$ cat config.mk
export PLATFORM = asap7
export DESIGN_NAME = tile_loop_sequencer
export DESIGN_NICKNAME = d
export VERILOG_FILES = /design/src/rtl/tile_loop_sequencer.sv
export SDC_FILE = /design/constraint.sdc
export NUM_CORES = 1
export LEC_CHECK = 0
export BUFFER_PORTS_ARGS = -buffer_cell BUFx3_ASAP7_75t_R
export CORE_MARGIN = 2.5
export CORE_UTILIZATION = 41
export CORNER = BC
export DETAILED_ROUTE_END_ITERATION = 16
export MAX_ROUTING_LAYER = M5
export PLACE_DENSITY = 0.72
export SETUP_SLACK_MARGIN = 30.0
export SLEW_MARGIN = 20
export SYNTH_ARGS = -nofsm -noshare
export SYNTH_HDL_FRONTEND = slang
export SYNTH_SLANG_ARGS = --single-unit
$ cat constraint.sdc
# times in ps, capacitances in fF
create_clock -name clk -period 334 [get_ports clk]
set_clock_uncertainty 20 [all_clocks]
set_input_delay 50.1 -clock clk [delete_from_list [all_inputs] [get_ports clk]]
set_output_delay 50.1 -clock clk [all_outputs]
set_load 0.5 [all_outputs]
$ cat src/rtl/tile_loop_sequencer.sv
// tile_loop_sequencer
//   Walks the N (outer) / K (inner) tile loop of the GEMM accelerator without
//   host involvement. For every (n, k) it loads the input tile, starts the
//   core, loads the weight tile and waits for the core to finish. On the last
//   k it also drains the PPU output tile. TLAST is checked on every counted
//   beat and any mismatch is recorded in a sticky error flag.
//
// Ports
//   clk, rst                         clock, synchronous active-high reset
//   i_start, i_k_tiles, i_n_tiles    launch pulse and loop bounds (0 -> 1)
//   o_busy, o_done                   run status / one-cycle completion pulse
//   o_dma_req/type/k/n, i_dma_ack    tile request handshake (type 1 = input)
//   i_in_beat, i_in_last             input/weight stream handshake and tlast
//   o_core_start, i_core_done        core launch pulse / compute-done pulse
//   o_acc_mode, o_out_en             core mode for the current tile
//   i_out_beat, i_out_last           PPU output stream handshake and tlast
//   o_cur_k, o_cur_n, o_err          loop position and sticky TLAST error
module tile_loop_sequencer #(
    parameter int CNT_W     = 8,
    parameter int BEAT_W    = 8,
    parameter int IN_BEATS  = 48,
    parameter int WT_BEATS  = 24,
    parameter int OUT_BEATS = 64
) (
    input  logic             clk,
    input  logic             rst,
    input  logic             i_start,
    input  logic [CNT_W-1:0] i_k_tiles,
    input  logic [CNT_W-1:0] i_n_tiles,
    output logic             o_busy,
    output logic             o_done,
    output logic             o_dma_req,
    output logic             o_dma_type,
    output logic [CNT_W-1:0] o_dma_k,
    output logic [CNT_W-1:0] o_dma_n,
    input  logic             i_dma_ack,
    input  logic             i_in_beat,
    input  logic             i_in_last,
    output logic             o_core_start,
    output logic             o_acc_mode,
    output logic             o_out_en,
    input  logic             i_core_done,
    input  logic             i_out_beat,
    input  logic             i_out_last,
    output logic [CNT_W-1:0] o_cur_k,
    output logic [CNT_W-1:0] o_cur_n,
    output logic             o_err
);
    typedef enum logic [3:0] {
        IDLE, IN_REQ, IN_LOAD, CORE_START, WT_REQ, WT_LOAD, WAIT_DONE, WAIT_OUT, NEXT
    } state_t;

    localparam logic [BEAT_W-1:0] IN_FINAL  = BEAT_W'(IN_BEATS - 1);
    localparam logic [BEAT_W-1:0] WT_FINAL  = BEAT_W'(WT_BEATS - 1);
    localparam logic [BEAT_W-1:0] OUT_FINAL = BEAT_W'(OUT_BEATS - 1);

    state_t            state;
    logic [CNT_W-1:0]  k, n, k_last, n_last;
    logic [BEAT_W-1:0] beat_cnt;
    logic              done_seen;

    // Beat source for the current data state; all zero outside data states
    // so stray beats are neither counted nor TLAST-checked.
    logic              beat;
    logic              beat_tlast;
    logic [BEAT_W-1:0] final_idx;
    logic              is_final;

    always_comb begin
        beat       = 1'b0;
        beat_tlast = 1'b0;
        final_idx  = '0;
        case (state)
            IN_LOAD:  begin beat = i_in_beat;  beat_tlast = i_in_last;  final_idx = IN_FINAL;  end
            WT_LOAD:  begin beat = i_in_beat;  beat_tlast = i_in_last;  final_idx = WT_FINAL;  end
            WAIT_OUT: begin beat = i_out_beat; beat_tlast = i_out_last; final_idx = OUT_FINAL; end
            default:  ;
        endcase
    end

    assign is_final = (beat_cnt == final_idx);
    assign o_cur_k  = k;
    assign o_cur_n  = n;

    always_ff @(posedge clk) begin
        if (rst) begin
            state        <= IDLE;
            k            <= '0;
            n            <= '0;
            k_last       <= '0;
            n_last       <= '0;
            beat_cnt     <= '0;
            done_seen    <= 1'b0;
            o_busy       <= 1'b0;
            o_done       <= 1'b0;
            o_dma_req    <= 1'b0;
            o_dma_type   <= 1'b0;
            o_dma_k      <= '0;
            o_dma_n      <= '0;
            o_core_start <= 1'b0;
            o_acc_mode   <= 1'b0;
            o_out_en     <= 1'b0;
            o_err        <= 1'b0;
        end else begin
            o_done       <= 1'b0;
            o_core_start <= 1'b0;

            // Length is decided by the counter; tlast only feeds the error flag.
            if (beat && (beat_tlast != is_final))
                o_err <= 1'b1;

            // Core may finish before the weight tile is fully loaded.
            if (i_core_done && (state == CORE_START || state == WT_REQ || state == WT_LOAD))
                done_seen <= 1'b1;

            case (state)
                IDLE: if (i_start) begin
                    k_last     <= (i_k_tiles == '0) ? '0 : i_k_tiles - CNT_W'(1);
                    n_last     <= (i_n_tiles == '0) ? '0 : i_n_tiles - CNT_W'(1);
                    k          <= '0;
                    n          <= '0;
                    o_err      <= 1'b0;
                    done_seen  <= 1'b0;
                    o_busy     <= 1'b1;
                    o_dma_req  <= 1'b1;
                    o_dma_type <= 1'b1;
                    o_dma_k    <= '0;
                    o_dma_n    <= '0;
                    o_acc_mode <= 1'b0;
                    o_out_en   <= (i_k_tiles <= CNT_W'(1));
                    state      <= IN_REQ;
                end
                IN_REQ, WT_REQ: if (i_dma_ack) begin
                    o_dma_req <= 1'b0;
                    beat_cnt  <= '0;
                    state     <= (state == IN_REQ) ? IN_LOAD : WT_LOAD;
                end
                IN_LOAD: if (beat) begin
                    beat_cnt <= beat_cnt + BEAT_W'(1);
                    if (is_final) begin
                        o_core_start <= 1'b1;
                        state        <= CORE_START;
                    end
                end
                CORE_START: begin
                    o_dma_req  <= 1'b1;
                    o_dma_type <= 1'b0;
                    o_dma_k    <= k;
                    o_dma_n    <= n;
                    state      <= WT_REQ;
                end
                WT_LOAD: if (beat) begin
                    beat_cnt <= beat_cnt + BEAT_W'(1);
                    if (is_final)
                        state <= WAIT_DONE;
                end
                WAIT_DONE: if (i_core_done || done_seen) begin
                    done_seen <= 1'b0;
                    beat_cnt  <= '0;
                    state     <= (k == k_last) ? WAIT_OUT : NEXT;
                end
                WAIT_OUT: if (beat) begin
                    beat_cnt <= beat_cnt + BEAT_W'(1);
                    if (is_final)
                        state <= NEXT;
                end
                NEXT: begin
                    if (k != k_last || n != n_last) begin
                        // Input buffer holds one tile, so every (n, k) reloads it.
                        o_dma_req  <= 1'b1;
                        o_dma_type <= 1'b1;
                        o_dma_n    <= '0;
                        state      <= IN_REQ;
                        if (k != k_last) begin
                            k          <= k + CNT_W'(1);
                            o_dma_k    <= k + CNT_W'(1);
                            o_acc_mode <= 1'b1;
                            o_out_en   <= ((k + CNT_W'(1)) == k_last);
                        end else begin
                            k          <= '0;
                            n          <= n + CNT_W'(1);
                            o_dma_k    <= '0;
                            o_acc_mode <= 1'b0;
                            o_out_en   <= (k_last == '0);
                        end
                    end else begin
                        o_done     <= 1'b1;
                        o_busy     <= 1'b0;
                        o_acc_mode <= 1'b0;
                        o_out_en   <= 1'b0;
                        state      <= IDLE;
                    end
                end
                default: state <= IDLE;
            endcase
        end
    end
endmodule

# ---- After elaboration in Yosys (flattened, before gate mapping)
# Index checks and enable logic that the tools add are counted.
dict set report op_classes {
  addsub 5
  n_mul 0
  div_mod_pow 0
  n_lt_le_gt_ge 1
  eq_ne 27
  n_shift 0
  n_mux 56
  bitwise_logic 3
  reduce_logical 28
}
# operator count
set op_table {}
lappend op_table {{8-bit 2-to-1 mux} 11}
lappend op_table {{8-bit one-hot mux with 3 select lines} 3}
lappend op_table {{4-bit 2-to-1 mux} 10}
lappend op_table {{4-bit one-hot mux with 8 select lines} 1}
lappend op_table {{8-bit one-hot mux with 2 select lines} 2}
lappend op_table {{8-bit by 1-bit adder with 8-bit output (second input constant)} 3}
lappend op_table {{8-bit equality test} 3}
lappend op_table {{8-bit zero test} 3}
lappend op_table {{2-bit inequality test (second input constant)} 12}
lappend op_table {{1-bit 2-to-1 mux} 19}
lappend op_table {{6-bit one-hot mux with 3 select lines} 1}
lappend op_table {{4-bit by 3-bit equality test with 1-bit output (second input constant)} 4}
lappend op_table {{8-bit inequality test} 2}
lappend op_table {{8-bit by 1-bit subtractor with 8-bit output (second input constant)} 2}
lappend op_table {{1-bit one-hot mux with 2 select lines} 6}
lappend op_table {{4-bit AND reduction} 3}
lappend op_table {{3-bit AND reduction} 3}
lappend op_table {{9-bit AND reduction} 1}
lappend op_table {{4-bit by 2-bit equality test with 1-bit output (second input constant)} 2}
lappend op_table {{8-bit by 1-bit less-or-equal comparator with 1-bit output (second input constant)} 1}
lappend op_table {{3-bit nonzero test} 2}
lappend op_table {{2-bit OR reduction} 3}
lappend op_table {{3-bit OR reduction} 2}
lappend op_table {{4-bit by 1-bit equality test with 1-bit output (second input constant)} 1}
lappend op_table {{13 further kinds} 20}
dict set report totals {
  register_bits 69
  latchBits 0
  mem_bits_rw 0
  rom_bits 0
  input_bits 25
  output_inout_bits 40
  wordCells 137
  n_memories 0
}

# ---- Longest topological paths before layout
# Gate-level depths: netlist (run 1).
dict set report logic_depth {
  depth_word 8
  depth_mapped 9
  depth_no_buf 7
}

# ---- Least setup slack after synthesis (run 1)
# Ideal clock, no wire load.
dict set report synth_timing {
  path_kind {register to register}
  startpoint {reg n[1] (netlist: o_cur_n[1])}
  endpoint {reg o_dma_n[3]}
  setup_ps 14.9
  arrival_ps 225.6
  required_time_ps 299.1
  path_slack_ps 73.5
  stages_incl_launch_ff 9
  n_path_buf 1
  period_less_slack_ps 260.5
  cell_sequence {DFFHQNx1 XOR2x2 OR4x1 OR5x1 OR3x2 NAND2x2 BUFx6f AO22x2 AND2x4}
}
dict set report synth_between {
  elab_chain_len 4
}
# item line_no
set synth_rtl {}
lappend synth_rtl {{start, declared} 58} ;# logic [CNT_W-1:0] k, n, k_last, n_last;
lappend synth_rtl {{start signal, assigned} 181} ;# n <= n + CNT_W'(1);
lappend synth_rtl {{8-bit inequality test} 168} ;# if (k != k_last || n != n_last) begin
lappend synth_rtl {{1-bit logical OR} 168}
lappend synth_rtl {{2-bit inequality test (no line)} --}
lappend synth_rtl {{3-bit AND reduction (no line)} --}
lappend synth_rtl {{end signal, assigned} 149} ;# o_dma_n <= n;
lappend synth_rtl {{end, declared} 35} ;# output logic [CNT_W-1:0] o_dma_n,
# Every way passes these cells.
# A chain may end at the register's enable or synchronous reset.

# ---- Final worst setup path (run 1)
dict set report layout_timing {
  startpoint {reg state[2]}
  endpoint {reg o_dma_n[0]}
}
dict set report layout_between {
  elab_chain_len 3
  elab_cells_between_ends 8
  cone_classes {eq/ne: 4; mux: 1; reduce/logical: 3}
}
# item line_no
set layout_rtl {}
lappend layout_rtl {{start, declared} 57} ;# state_t state;
lappend layout_rtl {{start signal, assigned} 136} ;# state <= (state == IN_REQ) ? IN_LOAD : WT_LOAD;
lappend layout_rtl {{start signal, assigned} 160} ;# state <= (k == k_last) ? WAIT_OUT : NEXT;
lappend layout_rtl {{4-bit equality test (tied with other cells)} 116} ;# case (state)
lappend layout_rtl {{2-bit inequality test (no line) / 3-bit nonzero test (equally long branches)} --}
lappend layout_rtl {{3-bit AND reduction (no line)} --}
# Several ways; a longest one is shown, not always the timed one.

==> impl_metrics.env, run 1 <==
export IMPL_run_status="finished clean"
export IMPL_rows=43
export IMPL_firstDrtPassIters=4
export IMPL_clock_tree_buffer_depth=2
export IMPL_grt_remaining_overflow=0
export IMPL_fin_setup_tns_ps=0
export IMPL_synthArstFlopShare_pct=0
export IMPL_netlist_area_um2=59.15
export IMPL_worst_slack_ps=57.86
export IMPL_ys_warn_count=1
export IMPL_via_per_inst=6.966
export IMPL_maxCapViolations=0
export IMPL_diodes=0
export IMPL_routedWlPerCell_um=2.061
export IMPL_grt_pass1_vias=3989
export IMPL_final_nets=554
export IMPL_min_path_type="in2reg"
export IMPL_powerDensity_mw_per_mm2=19390
export IMPL_synth_commonest_cells="DFFHQNx1 (69), INVx1 (59), AO21x1 (36)"
export IMPL_crit_path_start_kind="flip-flop"
export IMPL_yosysTopAreaCell="DFFHQNx1"
export IMPL_yosys_area_share_adder_pct=0
export IMPL_routed_wl_um=1278
export IMPL_critPathKind="reg2reg"
export IMPL_clk_pin_slew_ps=17
export IMPL_p_leak_uw=0.04436
export IMPL_ys_flop_type="DFFHQNx1"
export IMPL_clock_sinks=69
export IMPL_synth_compound_area_share_pct=24.65
export IMPL_clock_latency_ps=47
export IMPL_layout_min_cycle_time_ps=276.1
export IMPL_die_area_um2=289.4
export IMPL_end_kind="flip-flop"
export IMPL_ir_worst_vdd_mv=4.209
export IMPL_timing_fmax_ghz=3.621
export IMPL_cts_root_buf="BUFx4"
export IMPL_final_hold_violation_count=0
export IMPL_yosys_register_bits=69
export IMPL_cts_tree="built"
export IMPL_setup_viol=0
export IMPL_relSlewSlack_pct=70.06
export IMPL_worst_path_max_fanout=17
export IMPL_synthTopCellsByArea="DFFHQNx1 (34%), XNOR2x2 (6.0%), AO21x1 (5.3%)"
export IMPL_routabilityCongestion=0.6500
export IMPL_hpwl_um=1027
export IMPL_chipHeight_um=17.01
export IMPL_synth_simple_area_share_pct=24.62
export IMPL_syn_inst=465
export IMPL_coreArea_um2=138.6
export IMPL_ios=65
export IMPL_final_max_slew_viol_count=0
export IMPL_place_worst_setup_slack_ps=55.29
export IMPL_synth_most_common_cell="DFFHQNx1"
export IMPL_grt_pass1_wl_um=2016
export IMPL_synth_comb_area_leader="compound AO/OA/AOI/OAI gates"
export IMPL_dieWidth_um=17.01
export IMPL_synth_nets=490
export IMPL_hold_ws_ps=1.913
export IMPL_p_total_uw=1324
export IMPL_drc=0
export IMPL_synth_top_area_share_pct=34.02
export IMPL_area_delta_synth_final_pct=15.41
export IMPL_synth_xor_area_share_pct=10.03
export IMPL_vias=4319
export IMPL_worstPathRequired_ps=354
export IMPL_tightest_slew_ps=95.81
export IMPL_cts_buffers=9
export IMPL_synth_avg_cell_area_um2=0.1272
export IMPL_initial_core_util_pct=42.69
export IMPL_seq_area_frac_synth_pct=34.02
export IMPL_crit_arrival_ps=296
export IMPL_antenna_left=0
export IMPL_port_buffers=64
export IMPL_r2r_slack_ps=58
export IMPL_rsz0062_at_grt="false"
export IMPL_drtIter0Drc=131
export IMPL_grtUsageTotal_pct=6.999
export IMPL_cts_setup_buffers=0
export IMPL_synth_cell_type_count=36
export IMPL_htree_levels=3
export IMPL_period_share_pct=82.68
export IMPL_drive_above_1_share_pct=37.64
export IMPL_grt_max_degree=29
==> worst max-delay path: stages (launching register included) <==
cell and delay (ps):
DFFHQNx1 65, NAND2x1 36, OR3x1 38, INVx1 14, OA21x2 24, NAND2x2 27
AO22x1 22, AND2x2 15
==> cell usage in the layout (no fill, tap or decap), types with 18 or more instances in the layout <==
master / Yosys / final
BUFx3: 4 / 68
DFFHQNx1: 69 / 69
AND3x1: 22 / 22
OR3x1: 19 / 19
AND2x2: 28 / 28
XNOR2x2: 22 / 22
INVx1: 59 / 59
OA21x2: 18 / 18
NAND2x1: 23 / 23
AO21x1: 36 / 36
==> layer usage <==
metal / GRT usage (%) / up-vias / routed length [µm]
M1: - / 1753 / -
M2: 12.13 / 2282 / 508
M3: 9.848 / 236 / 576
M4: 2.293 / 48 / 134
M5: 1.979 / 0 / 58
M6: - / 0 / 0
M7: - / - / 0
==> flip-flops by register name, indices dropped and copies added (netlist names), 4 cells and up <==
| register | cells |
|---|---|
| o_dma_k | 8 |
| o_dma_n | 8 |
| k_last | 8 |
| state | 4 |
| beat_cnt | 8 |
| o_cur_k | 8 |
| n_last | 8 |
| o_cur_n | 8 |
==> cells by family after synthesis <==
kind of cell,Yosys count
and+or+nand+nor,157
buffers and inverters,76
xor gates and xnor gates,37
AOI/OAI and AO/OA,126
DFF,69
==> where the power goes <==
group          switching (µW)  leakage (µW)  internal [µW]  total [µW]
clock                     112       0.00150            129         241
sequential               57.9        0.0113            408         466
combinational             304        0.0316            312         617
==> area by class of cell <==
type	instances	area [µm²]
well taps	86	2.508
flip-flops and latches	69	20.12
fillers	735	70.29
repair buffers	70	6.094
clock inverters	2	0.1458
inverters	59	2.581
multi-input cells	320	35.08
clock buffers	14	1.735
==> worst paths after layout <==
check,start,to,depth (start not counted)
setup reg to reg,state[2],o_dma_n[0],7
setup / recovery,state[2],o_dma_n[0],7
hold / removal,i_n_tiles[0],n_last[0],3
hold reg to reg,n_last[4],n_last[4],1
==> stage by stage <==
step / util [%] / instances / cell area (µm²)
final: 49.27 / 620 / 68.26
after detailed placement: 47.81 / 602 / 66.24
after CTS: 49.27 / 620 / 68.26
after floorplan: - / 465 / 59.15
after global placement: 47.81 / 602 / 66.24
after global routing: 49.27 / 620 / 68.26
==> repair_timing <==
item                                    CTS  global route
endpoints found under the setup margin    0             0
endpoints found under the hold margin     2             0
hold buffers                              2             0
resized for setup                         0             0
Note: power is estimated with default switching activity, not from simulation.
==> run 2: changes to the inputs <==
==> constraint.sdc (replaced) <==
# times in ps, capacitances in fF
create_clock -name clk -period 280 [get_ports clk]
set_clock_uncertainty 20 [all_clocks]
set_input_delay 42 -clock clk [delete_from_list [all_inputs] [get_ports clk]]
set_output_delay 42 -clock clk [all_outputs]
set_load 0.5 [all_outputs]
==> impl_metrics.env, run 2 (same netlist as run 1, synthesis figures left out) <==
export IMPL_tightest_slew_ps=96.35
export IMPL_placedCellCount=612
export IMPL_p_leak_uw=0.05324
export IMPL_power_share_switching_pct=34.41
export IMPL_final_hold_violation_count=0
export IMPL_worstPathRequired_ps=295
export IMPL_worst_path_max_fanout=5
export IMPL_vias=4730
export IMPL_critPathKind="reg2reg"
export IMPL_grt_max_degree=29
export IMPL_rows=43
export IMPL_grtUsageTotal_pct=7.213
export IMPL_cts_tree="built"
export IMPL_netSwitchingPower_uw=619.7
export IMPL_crit_arrival_ps=268
export IMPL_relSlewSlack_pct=69.89
export IMPL_routabilityCongestion=0.6604
export IMPL_chipHeight_um=17.01
export IMPL_grt_pass1_vias=4220
export IMPL_initial_core_util_pct=42.69
export IMPL_crit_path_start_kind="flip-flop"
export IMPL_final_common_cell="BUFx3"
export IMPL_crit_chain="XOR2x2, OR4x1, OR5x1, OR3x2, AND2x4, OA211x2, AOI211x1"
export IMPL_final_cell_mix="BUFx3 (105), DFFHQNx1 (61), INVx1 (56)"
export IMPL_intPower_uw=1181
export IMPL_clk_pin_slew_ps=18
export IMPL_final_max_slew_viol_count=0
export IMPL_htree_levels=3
export IMPL_grt_remaining_overflow=0
export IMPL_setup_viol=0
export IMPL_period_share_pct=90.37
export IMPL_slowest_stage="DFFHQNx1"
export IMPL_port_buffers=64
export IMPL_maxCapViolations=0
export IMPL_drive_above_1_share_pct=47.99
export IMPL_routedWlPerCell_um=1.975
export IMPL_routed_wl_um=1351
export IMPL_coreArea_um2=138.6
export IMPL_timing_fmax_ghz=3.952
export IMPL_layout_min_cycle_time_ps=253.0
export IMPL_drc=0
export IMPL_dieWidth_um=17.01
export IMPL_area_delta_synth_final_pct=27.14
export IMPL_end_kind="flip-flop"
export IMPL_drtIter0Drc=153
export IMPL_diodes=0
export IMPL_stdcell_count=684
export IMPL_via_per_inst=6.915
export IMPL_clock_tree_buffer_depth=2
export IMPL_fin_setup_tns_ps=0
export IMPL_ios=65
export IMPL_cpPeakStageDelay_ps=42
export IMPL_die_area_um2=289.4
export IMPL_pwr_share_comb_pct=48.5
export IMPL_clock_latency_ps=48
export IMPL_grt_pass1_wl_um=2087
export IMPL_crit_buf_inv=0
export IMPL_clkPwrFrac_pct=21.6
export IMPL_powerDensity_mw_per_mm2=23950
export IMPL_cts_root_buf="BUFx4"
export IMPL_firstDrtPassIters=4
export IMPL_rsz0062_at_grt="true"
export IMPL_final_nets=618
export IMPL_p_total_uw=1801
export IMPL_utilization_pct=54.28
export IMPL_ir_worst_vdd_mv=5.525
export IMPL_min_path_type="in2reg"
export IMPL_hpwl_um=1040
export IMPL_cts_buffers=9
export IMPL_pwr_share_seq_pct=29.9
export IMPL_run_status="finished clean"
export IMPL_cp_top_family="simple AND/OR/NAND/NOR gates"
export IMPL_clock_sinks=69
export IMPL_antenna_left=0
-- run 2: cell type report --
class | instances | area [µm²]
Clock inverter | 3 | 0.3062
Multi-Input combinational cell | 320 | 35.53
Sequential cell | 69 | 20.24
Clock buffer | 13 | 2.347
Tap cell | 86 | 2.508
Inverter | 59 | 2.639
Timing Repair Buffer | 134 | 11.63
Fill cell | 703 | 63.35
-- run 2: tightest hold or removal path: stages --
cell	delay [ps]
BUFx3	13
OAI21x1	19
OAI22x1	8
-- run 2: per-layer routing --
metal  global-route usage (%)  routed length, µm  vias up
M7                          -                  0        -
M4                      2.183                158       55
M1                          -                  -     1881
M2                      12.39                518     2504
M3                      10.53                624      290
M5                      1.838                 50        0
M6                          -                  0        0
-- run 2: path summary, 6_finish.rpt --
check / startpoint / to / slack, ps / depth (start not counted)
hold reg to reg: n_last[3] / n_last[3] / 16 / 1
setup / recovery: n_last[7] / o_dma_k[0] / 27 / 7
setup reg to reg: n_last[7] / o_dma_k[0] / 27 / 7
hold / removal: i_k_tiles[0] / k_last[3] / 4 / 3
-- run 2: power groups by stage --
stage	clock network [µW]	registers [µW]	logic (µW)
after floorplan	0	545	638
after global placement	0	557	761
after detailed placement	0	558	766
after CTS	391	540	813
after global routing	404	542	910
final	389	538	874
-- run 2: per-stage QoR --
stage	hold WS [ps]	setup slack, ps	area (µm²)
floorplan	15.18	19.49	59.25
global placement	16.45	15.13	67.14
detailed placement	16.75	15.31	67.14
CTS	0.06427	21.78	72.93
global route	1.822	22.02	75.20
finish	3.759	26.97	75.20
-- run 2: repair_timing --
item	4_1_cts	5_1_grt
resized for setup	8	19
hold endpoints to repair	19	1
pin swaps	7	12
setup buffers	15	18
setup endpoints to repair	37	39
hold buffers	22	1
==> run 3: changes to the inputs <==
--- a/config.mk
+++ b/config.mk
@@ -11,8 +11,8 @@
 export CORNER = BC
 export DETAILED_ROUTE_END_ITERATION = 16
 export MAX_ROUTING_LAYER = M5
-export PLACE_DENSITY = 0.72
-export SETUP_SLACK_MARGIN = 30.0
+export PLACE_DENSITY = 0.68
+export SETUP_SLACK_MARGIN = 40.0
 export SLEW_MARGIN = 20
 export SYNTH_ARGS = -nofsm -noshare
 export SYNTH_HDL_FRONTEND = slang
==> constraint.sdc (replaced) <==
# times in ps, capacitances in fF
create_clock -name clk -period 252 [get_ports clk]
set_clock_uncertainty 20 [all_clocks]
set_input_delay 37.8 -clock clk [delete_from_list [all_inputs] [get_ports clk]]
set_output_delay 37.8 -clock clk [all_outputs]
set_load 0.5 [all_outputs]
==> impl_metrics.env, run 3 (same netlist as run 1, synthesis figures left out) <==
export IMPL_ir_worst_vdd_mv=6.613
export IMPL_r2r_cells=7
export IMPL_worstPathRequired_ps=267
export IMPL_timing_fmax_ghz=4.017
export IMPL_vias=4878
export IMPL_relSlewSlack_pct=77.57
export IMPL_drive_above_1_share_pct=49.92
export IMPL_cp_top_family="simple AND/OR/NAND/NOR gates"
export IMPL_crit_buf_inv=0
export IMPL_final_nets=647
export IMPL_run_status="finished clean"
export IMPL_crit_chain="XNOR2x2, AND4x1, NAND2x1, OR3x2, AND2x2, AO21x1, AOI21x1"
export IMPL_routabilityCongestion=0.6390
export IMPL_hpwl_um=1097
export IMPL_rsz0062_at_grt="true"
export IMPL_grt_pass1_wl_um=2164
export IMPL_regToRegStartpoint="o_cur_k[5]"
export IMPL_p_total_uw=2001
export IMPL_hp_start="i_start"
export IMPL_chipHeight_um=17.01
export IMPL_final_common_cell="BUFx3"
export IMPL_tightest_slew_ps=71.77
export IMPL_stdcell_count=713
export IMPL_worst_path_max_fanout=9
export IMPL_drc=0
export IMPL_grt_pass1_vias=4485
export IMPL_cts_root_buf="BUFx4"
export IMPL_rows=43
export IMPL_via_per_inst=6.842
export IMPL_critical_path_endpoint="o_cur_k[3]"
export IMPL_cp_depth=7
export IMPL_place_worst_setup_slack_ps=-2.621
export IMPL_antenna_left=0
export IMPL_cpPeakStageDelay_ps=50
export IMPL_area_delta_synth_final_pct=31.55
export IMPL_p_leak_uw=0.05588
export IMPL_fill_cells=712
export IMPL_clock_sinks=69
export IMPL_r2r_end="o_cur_k[3]"
export IMPL_diodes=0
export IMPL_setup_worst_path_start="o_cur_k[5]"
export IMPL_layout_min_cycle_time_ps=249.0
export IMPL_min_path_type="in2reg"
export IMPL_grtUsageTotal_pct=7.530
export IMPL_coreArea_um2=138.6
export IMPL_dieWidth_um=17.01
export IMPL_slowest_stage="DFFHQNx1"
export IMPL_period_share_pct=98.79
export IMPL_final_cell_mix="BUFx3 (128), DFFHQNx1 (68), INVx1 (56)"
export IMPL_placedCellCount=646
export IMPL_end_kind="flip-flop"
export IMPL_htree_levels=3
export IMPL_r2r_slack_ps=3
export IMPL_grt_max_degree=29
export IMPL_multi_input_area_um2=36.14
export IMPL_crit_arrival_ps=264
export IMPL_crit_path_start_kind="flip-flop"
export IMPL_firstDrtPassIters=4
export IMPL_hold_ws_ps=1.874
export IMPL_routedWlPerCell_um=1.980
export IMPL_die_area_um2=289.4
export IMPL_maxCapViolations=0
export IMPL_clock_latency_ps=47
export IMPL_clk_pin_slew_ps=17
export IMPL_seqCellArea_um2=20.14
export IMPL_final_max_slew_viol_count=0
export IMPL_placed_area_um2=70.38
export IMPL_ios=65
export IMPL_cts_tree="built"
export IMPL_port_buffers=64
export IMPL_drtIter0Drc=109
export IMPL_stdcell_area_um2=77.81
export IMPL_setup_viol=0
export IMPL_worst_slack_ps=3.042
export IMPL_initial_core_util_pct=42.69
export IMPL_powerDensity_mw_per_mm2=25720
export IMPL_final_hold_violation_count=0
export IMPL_routed_wl_um=1412
export IMPL_grt_remaining_overflow=0
export IMPL_clock_tree_buffer_depth=2
export IMPL_cts_buffers=9
export IMPL_critPathKind="reg2reg"
## run 3: cell count changes in the layout (fill, tap and decap cells not counted), sizes merged
| cell | change |
|---|---|
| BUF | +30 |
| INV | -1 |
## run 3: what timing repair did
action	in CTS	in global routing
setup endpoints to repair	62	60
hold endpoints to repair	19	0
pin swaps	31	19
setup buffers	20	7
cloned	1	1
hold buffers	22	0
gates resized for setup	14	15
## run 3: how the worst min path moves through the flow
| stage | to | slack, ps | cells after the start |
|---|---|---|---|
| 6_report | o_err | 2 | 3 |
| 5_1_grt | n_last[0] | 0.4 | 4 |
| 4_1_cts | n_last[0] | 0.7 | 4 |
| 3_5_place_dp | n_last[0] | 18 | 1 |
| 3_3_place_gp | n_last[3] | 18 | 1 |
| 2_1_floorplan | n_last[0] | 13 | 1 |
## run 3: per-stage QoR
stage,TNS [ps],util (%)
3_3_place_gp,0,50.79
3_5_place_dp,-13.17,50.79
5_1_grt,-5.703,56.16
2_1_floorplan,-16.12,-
4_1_cts,0,55.21
6_report,0,56.16
## run 3: power by group
part / internal, µW / switching (µW)
Clock: 166 / 149
Sequential: 541 / 50.6
Combinational: 599 / 495
Total: 1310 / 694
## run 3: layer usage
metal  part of all wire (%)  wire length (µm)  global-route usage (%)  vias up
M7                        0                 0                       -        -
M6                        0                 0                       -        0
M5                      4.2                59                   1.965        0
M4                      9.8               138                   2.142       58
M3                       46               645                   11.03      298
M2                       40               568                   12.98     2583
M1                        -                 -                       -     1939
## run 3: worst register-to-register path: cells and delay by family, from the launching register on
kind,cells,stage delay [ps]
AOI/OAI and AO/OA,2,31
xor gates and xnor gates,1,27
DFF,1,50
and+or+nand+nor,4,109
## run 3: layout make-up
cell class                 count  share of cell area [%]
tap                           86                   3.223
clock inverter                 2                  0.1874
timing repair buffer         163                   18.66
sequential                    69                   25.88
multi-input combinational    320                   46.45
clock buffer                  14                   2.174
inverter                      59                   3.429
